==> src/rtl/pipeline_ctrl_pkg.sv <==
// rtl/pipeline_ctrl_pkg.sv - shared state encoding and width defaults for pipeline_ctrl
package pipeline_ctrl_pkg;

  localparam int REG_AW_DEF = 6;
  localparam int CNT_W_DEF  = 16;

  typedef enum logic [1:0] {
    ST_IDLE   = 2'd0,
    ST_RUN    = 2'd1,
    ST_DRAIN  = 2'd2,
    ST_HALTED = 2'd3
  } state_e;

endpackage

==> src/rtl/hazard_scoreboard.sv <==
// rtl/hazard_scoreboard.sv - two-slot EX/WB destination tracker with RAW hazard compare
module hazard_scoreboard
  import pipeline_ctrl_pkg::*;
#(
  parameter int REG_AW = REG_AW_DEF
) (
  input  logic              clk,
  input  logic              rst_n,
  input  logic              ex_load_valid,
  input  logic [REG_AW-1:0] ex_load_rd,
  input  logic [REG_AW-1:0] id_rs,
  input  logic [REG_AW-1:0] id_rt,
  input  logic              id_uses_rs,
  input  logic              id_uses_rt,
  output logic              slots_empty,
  output logic              hazard
);

  logic              ex_valid_q, wb_valid_q;
  logic [REG_AW-1:0] ex_rd_q, wb_rd_q;
  logic              ex_hit, wb_hit;

  // Advance the slots every cycle: EX retires into WB, ID's destination enters EX
  always_ff @(posedge clk or negedge rst_n) begin
    if (!rst_n) begin
      ex_valid_q <= 1'b0;
      ex_rd_q    <= '0;
      wb_valid_q <= 1'b0;
      wb_rd_q    <= '0;
    end else begin
      wb_valid_q <= ex_valid_q;
      wb_rd_q    <= ex_rd_q;
      ex_valid_q <= ex_load_valid;
      ex_rd_q    <= ex_load_rd;
    end
  end

  // Register 0 is tracked like any other, so no zero-register exemption here
  always_comb begin
    ex_hit      = ex_valid_q && ((id_uses_rs && (ex_rd_q == id_rs)) ||
                                 (id_uses_rt && (ex_rd_q == id_rt)));
    wb_hit      = wb_valid_q && ((id_uses_rs && (wb_rd_q == id_rs)) ||
                                 (id_uses_rt && (wb_rd_q == id_rt)));
    hazard      = ex_hit || wb_hit;
    slots_empty = !ex_valid_q && !wb_valid_q;
  end

endmodule

==> src/rtl/pipeline_ctrl.sv <==
// rtl/pipeline_ctrl.sv - four-stage pipeline run/drain FSM, stall/flush decode and stall counter
module pipeline_ctrl
  import pipeline_ctrl_pkg::*;
#(
  parameter int REG_AW = REG_AW_DEF,
  parameter int CNT_W  = CNT_W_DEF
) (
  input  logic              clk,
  input  logic              rst_n,
  input  logic              start,
  input  logic [REG_AW-1:0] id_rs,
  input  logic [REG_AW-1:0] id_rt,
  input  logic [REG_AW-1:0] id_rd,
  input  logic              id_uses_rs,
  input  logic              id_uses_rt,
  input  logic              id_reg_wrt,
  input  logic              id_halt,
  input  logic              ex_pc_change,
  output logic              pc_en,
  output logic              ifid_en,
  output logic              ifid_flush,
  output logic              idex_flush,
  output logic [1:0]        state,
  output logic [CNT_W-1:0]  stall_cycles
);

  state_e           state_q;
  logic [CNT_W-1:0] stall_cycles_q;
  logic             hazard, slots_empty;
  logic             stall_hit, ex_load_valid;

  // Output decode: branch flush beats halt and hazard; DRAIN/IDLE/HALTED keep bubbles flowing
  always_comb begin
    pc_en         = 1'b0;
    ifid_en       = 1'b0;
    ifid_flush    = 1'b1;
    idex_flush    = 1'b1;
    stall_hit     = 1'b0;
    ex_load_valid = 1'b0;
    case (state_q)
      ST_RUN: begin
        if (ex_pc_change) begin
          pc_en      = 1'b1;
          ifid_en    = 1'b1;
          ifid_flush = 1'b1;
          idex_flush = 1'b1;
        end else if (hazard) begin
          ifid_flush = 1'b0;
          idex_flush = 1'b1;
          stall_hit  = 1'b1;
        end else begin
          pc_en      = 1'b1;
          ifid_en    = 1'b1;
          ifid_flush = 1'b0;
          idex_flush = 1'b0;
        end
        // A halt never writes a register, and a flushed slot carries nothing
        ex_load_valid = id_reg_wrt && !idex_flush && !id_halt;
      end
      ST_DRAIN: begin
        ifid_flush = 1'b0;
        idex_flush = 1'b1;
      end
      default: begin
        ifid_flush = 1'b1;
        idex_flush = 1'b1;
      end
    endcase
  end

  hazard_scoreboard #(
    .REG_AW(REG_AW)
  ) u_scoreboard (
    .clk          (clk),
    .rst_n        (rst_n),
    .ex_load_valid(ex_load_valid),
    .ex_load_rd   (id_rd),
    .id_rs        (id_rs),
    .id_rt        (id_rt),
    .id_uses_rs   (id_uses_rs),
    .id_uses_rt   (id_uses_rt),
    .slots_empty  (slots_empty),
    .hazard       (hazard)
  );

  // Control FSM plus saturating hazard-stall counter
  always_ff @(posedge clk or negedge rst_n) begin
    if (!rst_n) begin
      state_q        <= ST_IDLE;
      stall_cycles_q <= '0;
    end else begin
      case (state_q)
        ST_IDLE, ST_HALTED: if (start) state_q <= ST_RUN;
        ST_RUN:             if (id_halt && !ex_pc_change) state_q <= ST_DRAIN;
        ST_DRAIN:           if (slots_empty) state_q <= ST_HALTED;
        default:            state_q <= ST_IDLE;
      endcase
      if (stall_hit && (stall_cycles_q != {CNT_W{1'b1}})) begin
        stall_cycles_q <= stall_cycles_q + {{(CNT_W-1){1'b0}}, 1'b1};
      end
    end
  end

  assign state        = state_q;
  assign stall_cycles = stall_cycles_q;

endmodule

==> config.mk <==
export PLATFORM = asap7
export DESIGN_NAME = pipeline_ctrl
export DESIGN_NICKNAME = d
export VERILOG_FILES = /design/src/rtl/pipeline_ctrl_pkg.sv /design/src/rtl/hazard_scoreboard.sv /design/src/rtl/pipeline_ctrl.sv
export SDC_FILE = /design/constraint.sdc
export NUM_CORES = 1
export LEC_CHECK = 0
export ABC_CLOCK_PERIOD_IN_PS = 290
export BUFFER_PORTS_ARGS = -buffer_cell BUFx2_ASAP7_75t_R
export CORE_UTILIZATION = 40
export CORNER = BC
export CTS_BUF_LIST = BUFx4_ASAP7_75t_R BUFx8_ASAP7_75t_R BUFx16f_ASAP7_75t_R
export DETAILED_ROUTE_END_ITERATION = 8
export GPL_ROUTABILITY_DRIVEN = 0
export PLACE_DENSITY = 0.75
export SLEW_MARGIN = 20
export SYNTH_ARGS = -nofsm -noshare
export SYNTH_HDL_FRONTEND = slang
export SYNTH_SLANG_ARGS = --single-unit
==> constraint.sdc <==
# times in ps, capacitances in fF
create_clock -name clk -period 290 [get_ports clk]
set_clock_uncertainty 10 [all_clocks]
set_input_delay 14.5 -clock clk [delete_from_list [all_inputs] [get_ports clk]]
set_output_delay 14.5 -clock clk [all_outputs]
set_load 10 [all_outputs]
==> results.ini, run 1 <==
[power_and_ir_drop]
powerDensity_nw_per_um2=13380
peakVddDrop_mv=3.906
p_switching_w=0.0001875
leakage_nw=20.78
swShare_pct=39.09
pwr-share-seq_pct=33.2
pwr-share-comb_pct=39.3
cellInternalPower_w=0.0002922
total_power_w=0.0004798
clkPwrFrac_pct=27.5

[yosys]
synthTopCellsByCount=INVx1 (34), DFFASRHQNx1 (32), XOR2x2 (18)
async_flop_share_pct=100.0
synthXorXnorAreaFrac_pct=19.40
ys_warn_count=1
synth_area_sq_um=26.38
synth_compound_area_share_pct=8.955
netlist_instances=170
ys_types=34
synth_fa_ha_area_share_pct=0
synthTopCellsByArea=DFFASRHQNx1 (46%), XOR2x2 (11%), XNOR2x1 (6.6%)
post-synth-top-area-fraction_pct=45.99
ys_seq_elements=32
seq_area_frac_synth_pct=45.99
yosys_most_used_dff=DFFASRHQNx1
synth_comb_area_leader=XOR/XNOR gates
avgSynthCellArea_sq_um=0.1551
synth_top_cell_by_area=DFFASRHQNx1
synth-simple-area-share_pct=18.46
synth_most_common_cell=INVx1

[floorplan]
die_area_sq_um=102.4
core_sq_um=63.00
pin_count=48
die_w_microns=10.12
core.rowCount=29
start_util_pct=41.87
die_h_microns=10.12

[critical_path]
crit_path_end=ifid_en
endpoint_kind=primary output
critical_path.max_fanout=5
crit_start=u_scoreboard.ex_rd_q[0]
r2r_cells=6
worstPathArrival_ps=244
regToRegEndpoint=stall_cycles[6]
crit_required_ps=266
rrSetupSlack_ps=27
startpoint_type=register
crit_type=register to primary output
reg2reg_from=stall_cycles[3]

[routing]
firstDrtPassIters=3
drc=0
vias=1893
final_antenna_net_count=0
routed_wirelength_microns=496
vias_per_cell=5.519
drt-initial-drc-count=42
wl_per_cell_microns=1.446

[clocking]
clk_latency_ps=41
cts_sinks=32
clockRootBuffer=BUFx4
cts_max_level=2
clkSlewWorstSetupHoldPaths_ps=16
cts_tree=built
clock_path_buffers=2
cts_buffers=5
post_cts_resized=0

[global_route]
grt_max_degree=33
grt_util_all_layers_pct=6.390
grt_pass1_vias=1923
grt.overflow.total=0
grt_pass1_wl_microns=827

[final_layout]
antennaDiodeCount=0
drive_above_1_share_pct=48.77
area_growth_pct=35.93
layout.nets=310
nFillCells=348

[timing]
holdWs_ps=2.632
finalCriticalPeriod_ps=268.8
max_clock_freq_ghz=3.721
worst_pin_slew_ps=98.67
min_period_over_period_pct=92.68
slew_headroom_pct=69.17
hold_viol=0
setup_tns_ps=0
maxSlewViolCount=0
finalSetupViolations=0
rsz0062_at_grt=false

[status]
status=completed

[placement]
place_hpwl_microns=374.3
portBuffers=47

[run]
drv_cap=0

[worst_hold_path]
worstHoldPathType=input pin to asynchronous set/reset pin

## worst min path at each step
stage                       startpoint                       to  cells past startpoint
after floorplan                  rst_n          stall_cycles[0]                      0
after global placement        id_rd[4]  u_scoreboard.ex_rd_q[4]                      1
after detailed placement      id_rd[0]  u_scoreboard.ex_rd_q[0]                      1
after CTS                 ex_pc_change                 state[1]                      4
after global routing           id_halt                 state[1]                      4
final                            rst_n          stall_cycles[8]                      3
## area by class of cell
| type | count | area [sq um] | area share [%] |
|---|---|---|---|
| multi-input cells | 99 | 12.35 | 34.45 |
| clock buffers | 7 | 0.8602 | 2.399 |
| flip-flops and latches | 32 | 12.13 | 33.84 |
| well taps | 58 | 1.691 | 4.717 |
| inverters | 34 | 1.487 | 4.148 |
| repair buffers | 80 | 5.861 | 16.35 |
| tie cells | 32 | 1.400 | 3.904 |
| clock inverters | 1 | 0.07290 | 0.2033 |
## per-stage QoR
step	utilization (%)	cells	worst slack, ps	cell area, sq um
global placement	51.84	304	34.52	32.66
global route	56.91	343	15.68	35.85
finish	56.91	343	21.24	35.85
CTS	56.91	343	21.00	35.85
floorplan	-	201	41.65	27.73
detailed placement	51.84	304	30.98	32.66
## cells by family after synthesis
group	count (synthesis)
simple gates	48
buf+inv	38
flops	32
xor+xnor	31
compound gates	20
other cells	1
## power by group through the flow
stage	registers, W	clock network, W	logic [W]
floorplan	0.000157	0	0.000154
global placement	0.000163	0	0.000178
detailed placement	0.000163	0	0.000179
CTS	0.000160	0.000134	0.000189
global route	0.000161	0.000139	0.000195
finish	0.000159	0.000132	0.000188
## sequential cells by signal, summed over array words and instances, names as in the netlist
signal	flops
stall_cycles	16
state	2
u_scoreboard.ex_rd_q	6
u_scoreboard.ex_valid_q	1
u_scoreboard.wb_rd_q	6
u_scoreboard.wb_valid_q	1
## cell usage in the layout (no fill, tap or decap), types with 3 or more instances in the layout
cell	instances
BUFx2	78
INVx1	34
DFFASRHQNx1	32
TIEHIx1	32
XOR2x2	18
XNOR2x1	10
OA21x2	6
NOR2x1	5
AND4x1	5
NAND2x1	5
OR5x1	5
AND4x2	5
AND3x2	5
BUFx4	5
AND3x1	4
AND2x2	3
AOI22x1	3
AO21x1	3
XNOR2x2	3
## layer usage
layer,GRT usage (%),vias up,wire length (microns)
M1,-,734,-
M2,12.83,1016,178
M3,12.88,107,240
M4,1.865,36,32
M5,3.762,0,43
M6,0,0,0
M7,0,-,0
## timing repair
| action | 4_1_cts | 5_1_grt |
|---|---|---|
| setup buffers | 0 | 0 |
| hold buffers | 31 | 0 |
| hold endpoints to repair | 41 | 0 |
## worst max-delay path, cell delays in order (launching register included)
cell         delay (ps)
DFFASRHQNx1          54
XOR2x2               31
AND4x1               22
AO22x1               22
AOI22x1              18
OA211x2              29
BUFx2                26
Note: power is estimated with default switching activity, not from simulation.
==> run 2, diff against run 1 <==
--- a/config.mk
+++ b/config.mk
@@ -5,6 +5,7 @@
 export SDC_FILE = /design/constraint.sdc
 export NUM_CORES = 1
 export LEC_CHECK = 0
+export ABC_AREA = 1
 export ABC_CLOCK_PERIOD_IN_PS = 290
 export BUFFER_PORTS_ARGS = -buffer_cell BUFx2_ASAP7_75t_R
 export CORE_UTILIZATION = 40
@@ -12,7 +13,7 @@
 export CTS_BUF_LIST = BUFx4_ASAP7_75t_R BUFx8_ASAP7_75t_R BUFx16f_ASAP7_75t_R
 export DETAILED_ROUTE_END_ITERATION = 8
 export GPL_ROUTABILITY_DRIVEN = 0
-export PLACE_DENSITY = 0.75
+export PLACE_DENSITY = 0.74
 export SLEW_MARGIN = 20
 export SYNTH_ARGS = -nofsm -noshare
 export SYNTH_HDL_FRONTEND = slang
==> run 2 against run 1 <==
Effect of this change:
- the flow now finishes with violations (hold timing)
- via count increased by 13%
- register-to-register slack improved by 19 ps
- area after synthesis increased by 20%
- die area increased by 16%
- worst setup slack better by 12 ps
- critical endpoint is now idex_flush
- largest power group unchanged
==> results.ini, run 2 <==
[floorplan]
core_sq_um=76.52
start_util_pct=41.37
pin_count=48
die_w_microns=10.90
die_area_sq_um=118.7
core.rowCount=32
die_h_microns=10.90

[clocking]
cts_buffers=5
clk_latency_ps=41
clockRootBuffer=BUFx4
post_cts_resized=0
clock_path_buffers=2
cts_sinks=32
cts_tree=built
clkSlewWorstSetupHoldPaths_ps=16
cts_max_level=2
cts_setup_buffers=0
hold_buffers=32

[timing]
hold_viol=3
setup_tns_ps=0
finalCriticalPeriod_ps=256.7
rsz0062_at_grt=false
fin_ws_ps=33.32
holdWs_ps=-5.680
worst_pin_slew_ps=122.1
maxSlewViolCount=0
min_period_over_period_pct=88.51
slew_headroom_pct=61.85
max_clock_freq_ghz=3.896
finalSetupViolations=0

[worst_hold_path]
worstHoldPathType=input pin to asynchronous set/reset pin

[placement]
place_hpwl_microns=428.3
portBuffers=47
place_worst_setup_slack_ps=45.58

[critical_path]
endpoint_kind=primary output
crit_chain=XOR2x2 -> NAND2x1 -> NOR2x1 -> NAND2x1 -> AOI21x1 -> INVx1 -> NAND2x1 -> NOR2x1 -> INVx1 -> BUFx2
cp_slowest_cell=DFFASRHQNx1
critical-path-top-delay-family=simple AND/OR/NAND/NOR gates
worstPathArrival_ps=232
critical_path.max_fanout=3
cp_num_buf_inv=3
cpPeakStageDelay_ps=50
startpoint_type=register
crit_required_ps=266
crit_type=register to primary output
cp_common_cell=NAND2x1

[yosys]
ys_seq_elements=32
synthTopCellsByArea=DFFASRHQNx1 (38%), OAI21x1 (13%), XOR2x2 (12%)
synth_most_common_cell=OAI21x1
seq_area_frac_synth_pct=38.32
synthTopCellsByCount=OAI21x1 (36), INVx1 (34), DFFASRHQNx1 (32)
post-synth-top-area-fraction_pct=38.32
yosys_most_used_dff=DFFASRHQNx1
ys_warn_count=1
ys_types=28
avgSynthCellArea_sq_um=0.1486
synth_top_cell_by_area=DFFASRHQNx1
netlist_instances=213
synth_area_sq_um=31.65
async_flop_share_pct=100.0

[power_and_ir_drop]
pwr-share-seq_pct=29.0
peakVddDrop_mv=3.320
leakage_nw=21.74
pwr-share-comb_pct=43.1
cellInternalPower_w=0.0002730
powerDensity_nw_per_um2=11300
clkPwrFrac_pct=27.8
swShare_pct=41.32
p_switching_w=0.0001922

[routing]
wl_m3_microns=269
firstDrtPassIters=2
wl_per_cell_microns=1.426
vias_per_cell=5.454
routed_wirelength_microns=559
drc=0
wl_m2_microns=207
final_antenna_net_count=0
drt-initial-drc-count=17
vias=2138
wl_m4_microns=40

[final_layout]
antennaDiodeCount=0
nFillCells=436
drive_above_1_share_pct=42.07
area_growth_pct=30.03
largest_reg_flops=16
final_common_cell=BUFx2
layout_common_cells=BUFx2 (79), OAI21x1 (36), INVx1 (34)
layout.nets=353

[global_route]
grt.overflow.total=0
grt_pass1_vias=2088
grt_pass1_wl_microns=934
grt_max_degree=33
grt_util_all_layers_pct=6.131

[run]
drv_cap=0

[status]
violations=hold timing
status=complete, but fails checks

==> run 2: cell types whose count changed in the layout (fill, tap and decap cells not counted), moves of 4 or more <==
cell,previous run,this run
AND4x2,5,0
NAND3x1,0,4
OA21x2,6,0
OR5x1,5,0
XNOR2x1,10,0
OAI21x1,1,36
XNOR2x2,3,10
XOR2x2,18,23
AND4x1,5,0
NOR3x1,0,4
NAND2x1,5,18
NOR2x1,5,16
AND3x2,5,0
AOI21x1,1,6
==> run 2: path summary, 6_finish.rpt <==
kind,to,depth (start not counted),start,slack (ps)
max reg2reg,stall_cycles[14],9,u_scoreboard.ex_rd_q[0],46
min reg2reg,u_scoreboard.wb_rd_q[5],1,u_scoreboard.ex_rd_q[5],30
min in group clk,u_scoreboard.ex_valid_q,5,id_reg_wrt,9
min,u_scoreboard.ex_rd_q[0],3,rst_n,-6
max in group asynchronous,u_scoreboard.ex_rd_q[2],3,rst_n,242
max,idex_flush,10,u_scoreboard.ex_rd_q[0],33
==> run 2: worst reg2reg max path, delay by kind of cell, from the launching register on <==
| family | cells | stage delay [ps] |
|---|---|---|
| buffers and inverters | 1 | 13 |
| DFF | 1 | 50 |
| AOI/OAI and AO/OA | 3 | 54 |
| xor gates and xnor gates | 1 | 30 |
| and+or+nand+nor | 4 | 72 |
==> run 2: through the flow <==
| stage | cell area, sq um | total power (W) | hold slack (ps) | util (%) | cells |
|---|---|---|---|---|---|
| 2_1_floorplan | 33.01 | 0.0002935 | -12.40 | - | 244 |
| 3_3_place_gp | 37.94 | 0.0003288 | 5.586 | 49.58 | 352 |
| 3_5_place_dp | 37.94 | 0.0003303 | 5.640 | 49.58 | 352 |
| 4_1_cts | 41.16 | 0.0004685 | 3.135 | 53.79 | 392 |
| 5_1_grt | 41.16 | 0.0004804 | 4.429 | 53.79 | 392 |
| 6_report | 41.16 | 0.0004652 | -5.680 | 53.79 | 392 |
==> run 2: layout make-up <==
type | instances | area [sq um] | area share, %
Tap cell | 64 | 1.866 | 4.534
Clock buffer | 8 | 0.8894 | 2.161
Timing Repair Buffer | 80 | 5.905 | 14.35
Multi-Input combinational cell | 138 | 17.18 | 41.73
Tie cell | 32 | 1.400 | 3.401
Inverter | 38 | 1.793 | 4.357
Sequential cell | 32 | 12.13 | 29.47
==> run 2: logic make-up (layout without fill, tap and decap cells) <==
| family | after synthesis | after routing | share of synthesized area [%] |
|---|---|---|---|
| simple gates | 58 | 58 | 20.22 |
| compound gates | 47 | 47 | 17.32 |
| xor+xnor | 33 | 33 | 16.72 |
| buf+inv | 42 | 126 | 7.278 |
| flops | 32 | 32 | 38.32 |
| other cells | 1 | 32 | 0.1382 |
==> run 2: power by group through the flow <==
| stage | combinational [W] | sequential (W) | clock [W] |
|---|---|---|---|
| final | 0.000201 | 0.000135 | 0.000129 |
| after global routing | 0.000209 | 0.000136 | 0.000136 |
| after CTS | 0.000202 | 0.000135 | 0.000131 |
| after detailed placement | 0.000192 | 0.000138 | 0 |
| after global placement | 0.000191 | 0.000138 | 0 |
| after floorplan | 0.000156 | 0.000137 | 0 |
==> run 2: metal layers <==
| layer | global-route usage [%] | vias to the layer above | share of wire, % |
|---|---|---|---|
| M6 | 0 | 0 | 0 |
| M3 | 11.73 | 97 | 48 |
| M2 | 12.46 | 1142 | 37 |
| M4 | 2.307 | 44 | 7.2 |
| M7 | 0 | - | 0 |
| M1 | - | 855 | - |
| M5 | 3.681 | 0 | 7.5 |
==> run 3, diff against run 2 <==
--- a/config.mk
+++ b/config.mk
@@ -13,8 +13,10 @@
 export CTS_BUF_LIST = BUFx4_ASAP7_75t_R BUFx8_ASAP7_75t_R BUFx16f_ASAP7_75t_R
 export DETAILED_ROUTE_END_ITERATION = 8
 export GPL_ROUTABILITY_DRIVEN = 0
-export PLACE_DENSITY = 0.74
+export PLACE_DENSITY = 0.67
 export SLEW_MARGIN = 20
 export SYNTH_ARGS = -nofsm -noshare
 export SYNTH_HDL_FRONTEND = slang
+export SYNTH_HIERARCHICAL = 1
+export SYNTH_MINIMUM_KEEP_SIZE = 0
 export SYNTH_SLANG_ARGS = --single-unit
==> run 3 against run 2 <==
Effect of this change:
- the run now ends clean
- via count increased by 1.9%
- critical path depth increased by 3
- sequential share of layout area decreased by 0.43 points
- combinational power increased by 4%
- fmax decreased by 3.6%
- clock power about the same
- global-route usage increased by 0.29 points
- die area increased by 1.5%
- final area increased by 1.5%
- worst setup slack got worse by 9.7 ps
- largest cell class unchanged
- largest power group unchanged
==> results.ini, run 3 <==
[clocking]
clock_path_buffers=2
hold_buffers=34
cts_sinks=32
clockRootBuffer=BUFx4
post_cts_resized=0
clkSlewWorstSetupHoldPaths_ps=15
cts_setup_buffers=0
cts_max_level=2
clk_latency_ps=40
cts_buffers=5
cts_tree=built

[floorplan]
core_sq_um=76.98
start_util_pct=41.86
die_h_microns=10.98
die_w_microns=10.98
pin_count=48
die_area_sq_um=120.5
core.rowCount=32

[timing]
slew_headroom_pct=67.21
maxSlewViolCount=0
min_period_over_period_pct=91.86
setup_tns_ps=0
finalCriticalPeriod_ps=266.4
hold_viol=0
max_clock_freq_ghz=3.754
worst_pin_slew_ps=104.9
holdWs_ps=2.903
finalSetupViolations=0
rsz0062_at_grt=false

[status]
status=completed

[routing]
routed_wirelength_microns=575
drc=0
final_antenna_net_count=0
vias=2178
firstDrtPassIters=4
drt-initial-drc-count=20
vias_per_cell=5.325
wl_per_cell_microns=1.406

[global_route]
grt_max_degree=33
grt.overflow.total=0
grt_pass1_vias=2209
grt_pass1_wl_mm=1.001
grt_util_all_layers_pct=6.424

[worst_hold_path]
worstHoldPathType=input pin to asynchronous set/reset pin

[power_and_ir_drop]
powerDensity_nw_per_um2=11560
peakVddDrop_mv=2.714
total_power_w=0.0004828
leakage_nw=22.72

[yosys]
seq_area_frac_synth_pct=37.65
synth_top_cell_by_area=DFFASRHQNx1
netlist_instances=229
synthTopCellsByCount=NOR2x1 (39), INVx1 (35), DFFASRHQNx1 (32)
synth_most_common_cell=NOR2x1
async_flop_share_pct=100.0
avgSynthCellArea_sq_um=0.1407
ys_seq_elements=32
synth_area_sq_um=32.22
ys_warn_count=33
ys_types=27
synthTopCellsByArea=DFFASRHQNx1 (38%), NOR2x1 (11%), NAND2x1 (8.4%)
yosys_most_used_dff=DFFASRHQNx1
post-synth-top-area-fraction_pct=37.65

[critical_path]
startpoint_type=register
cp_slowest_cell=DFFASRHQNx1
cp_num_buf_inv=2
endpoint_kind=register
worstPathArrival_ps=283
crit_chain=XNOR2x1 -> NOR2x1 -> NAND2x1 -> NOR2x1 -> OAI21x1 -> NAND2x2 -> INVx1 -> NOR2x1 -> NAND2x2 -> AOI21x1 -> INVx4 -> NAND2x1 -> NAND2x1
critical_path.max_fanout=13
critical-path-top-delay-family=simple AND/OR/NAND/NOR gates
cpPeakStageDelay_ps=53
crit_type=register to register
crit_required_ps=307

[placement]
dpl_cell_area_sq_um=38.43
portBuffers=47
place_hpwl_microns=450.3

[final_layout]
layout_common_cells=BUFx2 (81), NOR2x1 (39), INVx1 (35)
fin_util_pct=54.26
drive_above_1_share_pct=40.29
largest_reg_flops=16
final_common_cell=BUFx2
final_area_sq_um=41.77
antennaDiodeCount=0
layout.nets=371
area_growth_pct=29.64
nFillCells=486

[run]
drv_cap=0

-- run 3: cell types whose count changed after synthesis, moves of 2 or more --
cell	delta
NAND2x1	+13
INVx2	-2
NOR3x1	-2
OA21x2	+4
NAND2x2	+5
XNOR2x1	+3
BUFx3	-2
NOR2x1	+23
AND4x1	+2
OAI21x1	-22
XNOR2x2	+3
XOR2x2	-7
-- run 3: per-stage QoR --
step	worst slack, ps	std cells
after CTS	23.87	409
after floorplan	25.64	259
after detailed placement	26.85	368
after global routing	14.95	409
after global placement	29.61	368
final	23.62	409
-- run 3: worst reg2reg max path, stage by stage (launching register included) --
cell	delay (ps)
DFFASRHQNx1	53
XNOR2x1	20
NOR2x1	11
NAND2x1	12
NOR2x1	9
OAI21x1	14
NAND2x2	7
INVx1	10
NOR2x1	17
NAND2x2	18
AOI21x1	22
INVx4	24
NAND2x1	15
NAND2x1	11
-- run 3: kinds of logic after synthesis --
logic type                count (synthesis)  synth area share [%]
buffers and inverters                    41                 6.968
other                                     2                0.2715
and+or+nand+nor                          95                 29.64
xor gates and xnor gates                 32                 16.06
AOI/OAI and AO/OA                        27                 9.412
DFF                                      32                 37.65
-- run 3: worst paths after layout --
| path | end | startpoint | slack (ps) | depth (start not counted) |
|---|---|---|---|---|
| hold reg to reg | u_scoreboard/wb_valid_q | u_scoreboard/ex_valid_q | 28 | 1 |
| hold / removal | stall_cycles[11] | rst_n | 3 | 3 |
| max in group asynchronous | stall_cycles[1] | rst_n | 244 | 3 |
| min in group clk | u_scoreboard/ex_valid_q | id_halt | 8 | 5 |
| setup / recovery | stall_cycles[9] | u_scoreboard/ex_rd_q[4] | 24 | 13 |
| setup reg to reg | stall_cycles[9] | u_scoreboard/ex_rd_q[4] | 24 | 13 |
-- run 3: cell type report --
type	instances	area, sq um	share of cell area, %
clock buffers	7	0.8602	2.059
flip-flops and latches	32	12.13	29.04
well taps	64	1.866	4.468
multi-input cells	154	17.76	42.51
inverters	38	1.764	4.223
tie cells	32	1.400	3.351
repair buffers	82	5.992	14.35
-- run 3: metal layers --
layer,up-vias,wire length [microns],GRT usage [%]
M7,-,0,0
M6,0,0,0
M5,0,30,2.538
M4,29,36,2.114
M3,82,285,13.04
M2,1186,222,13.62
M1,881,-,-
-- run 3: power by group --
part | internal [W] | total [W] | switching (W)
clock network | 0.0000721 | 0.000128 | 0.0000561
registers | 0.000131 | 0.000145 | 0.0000145
logic | 0.0000771 | 0.000209 | 0.000132
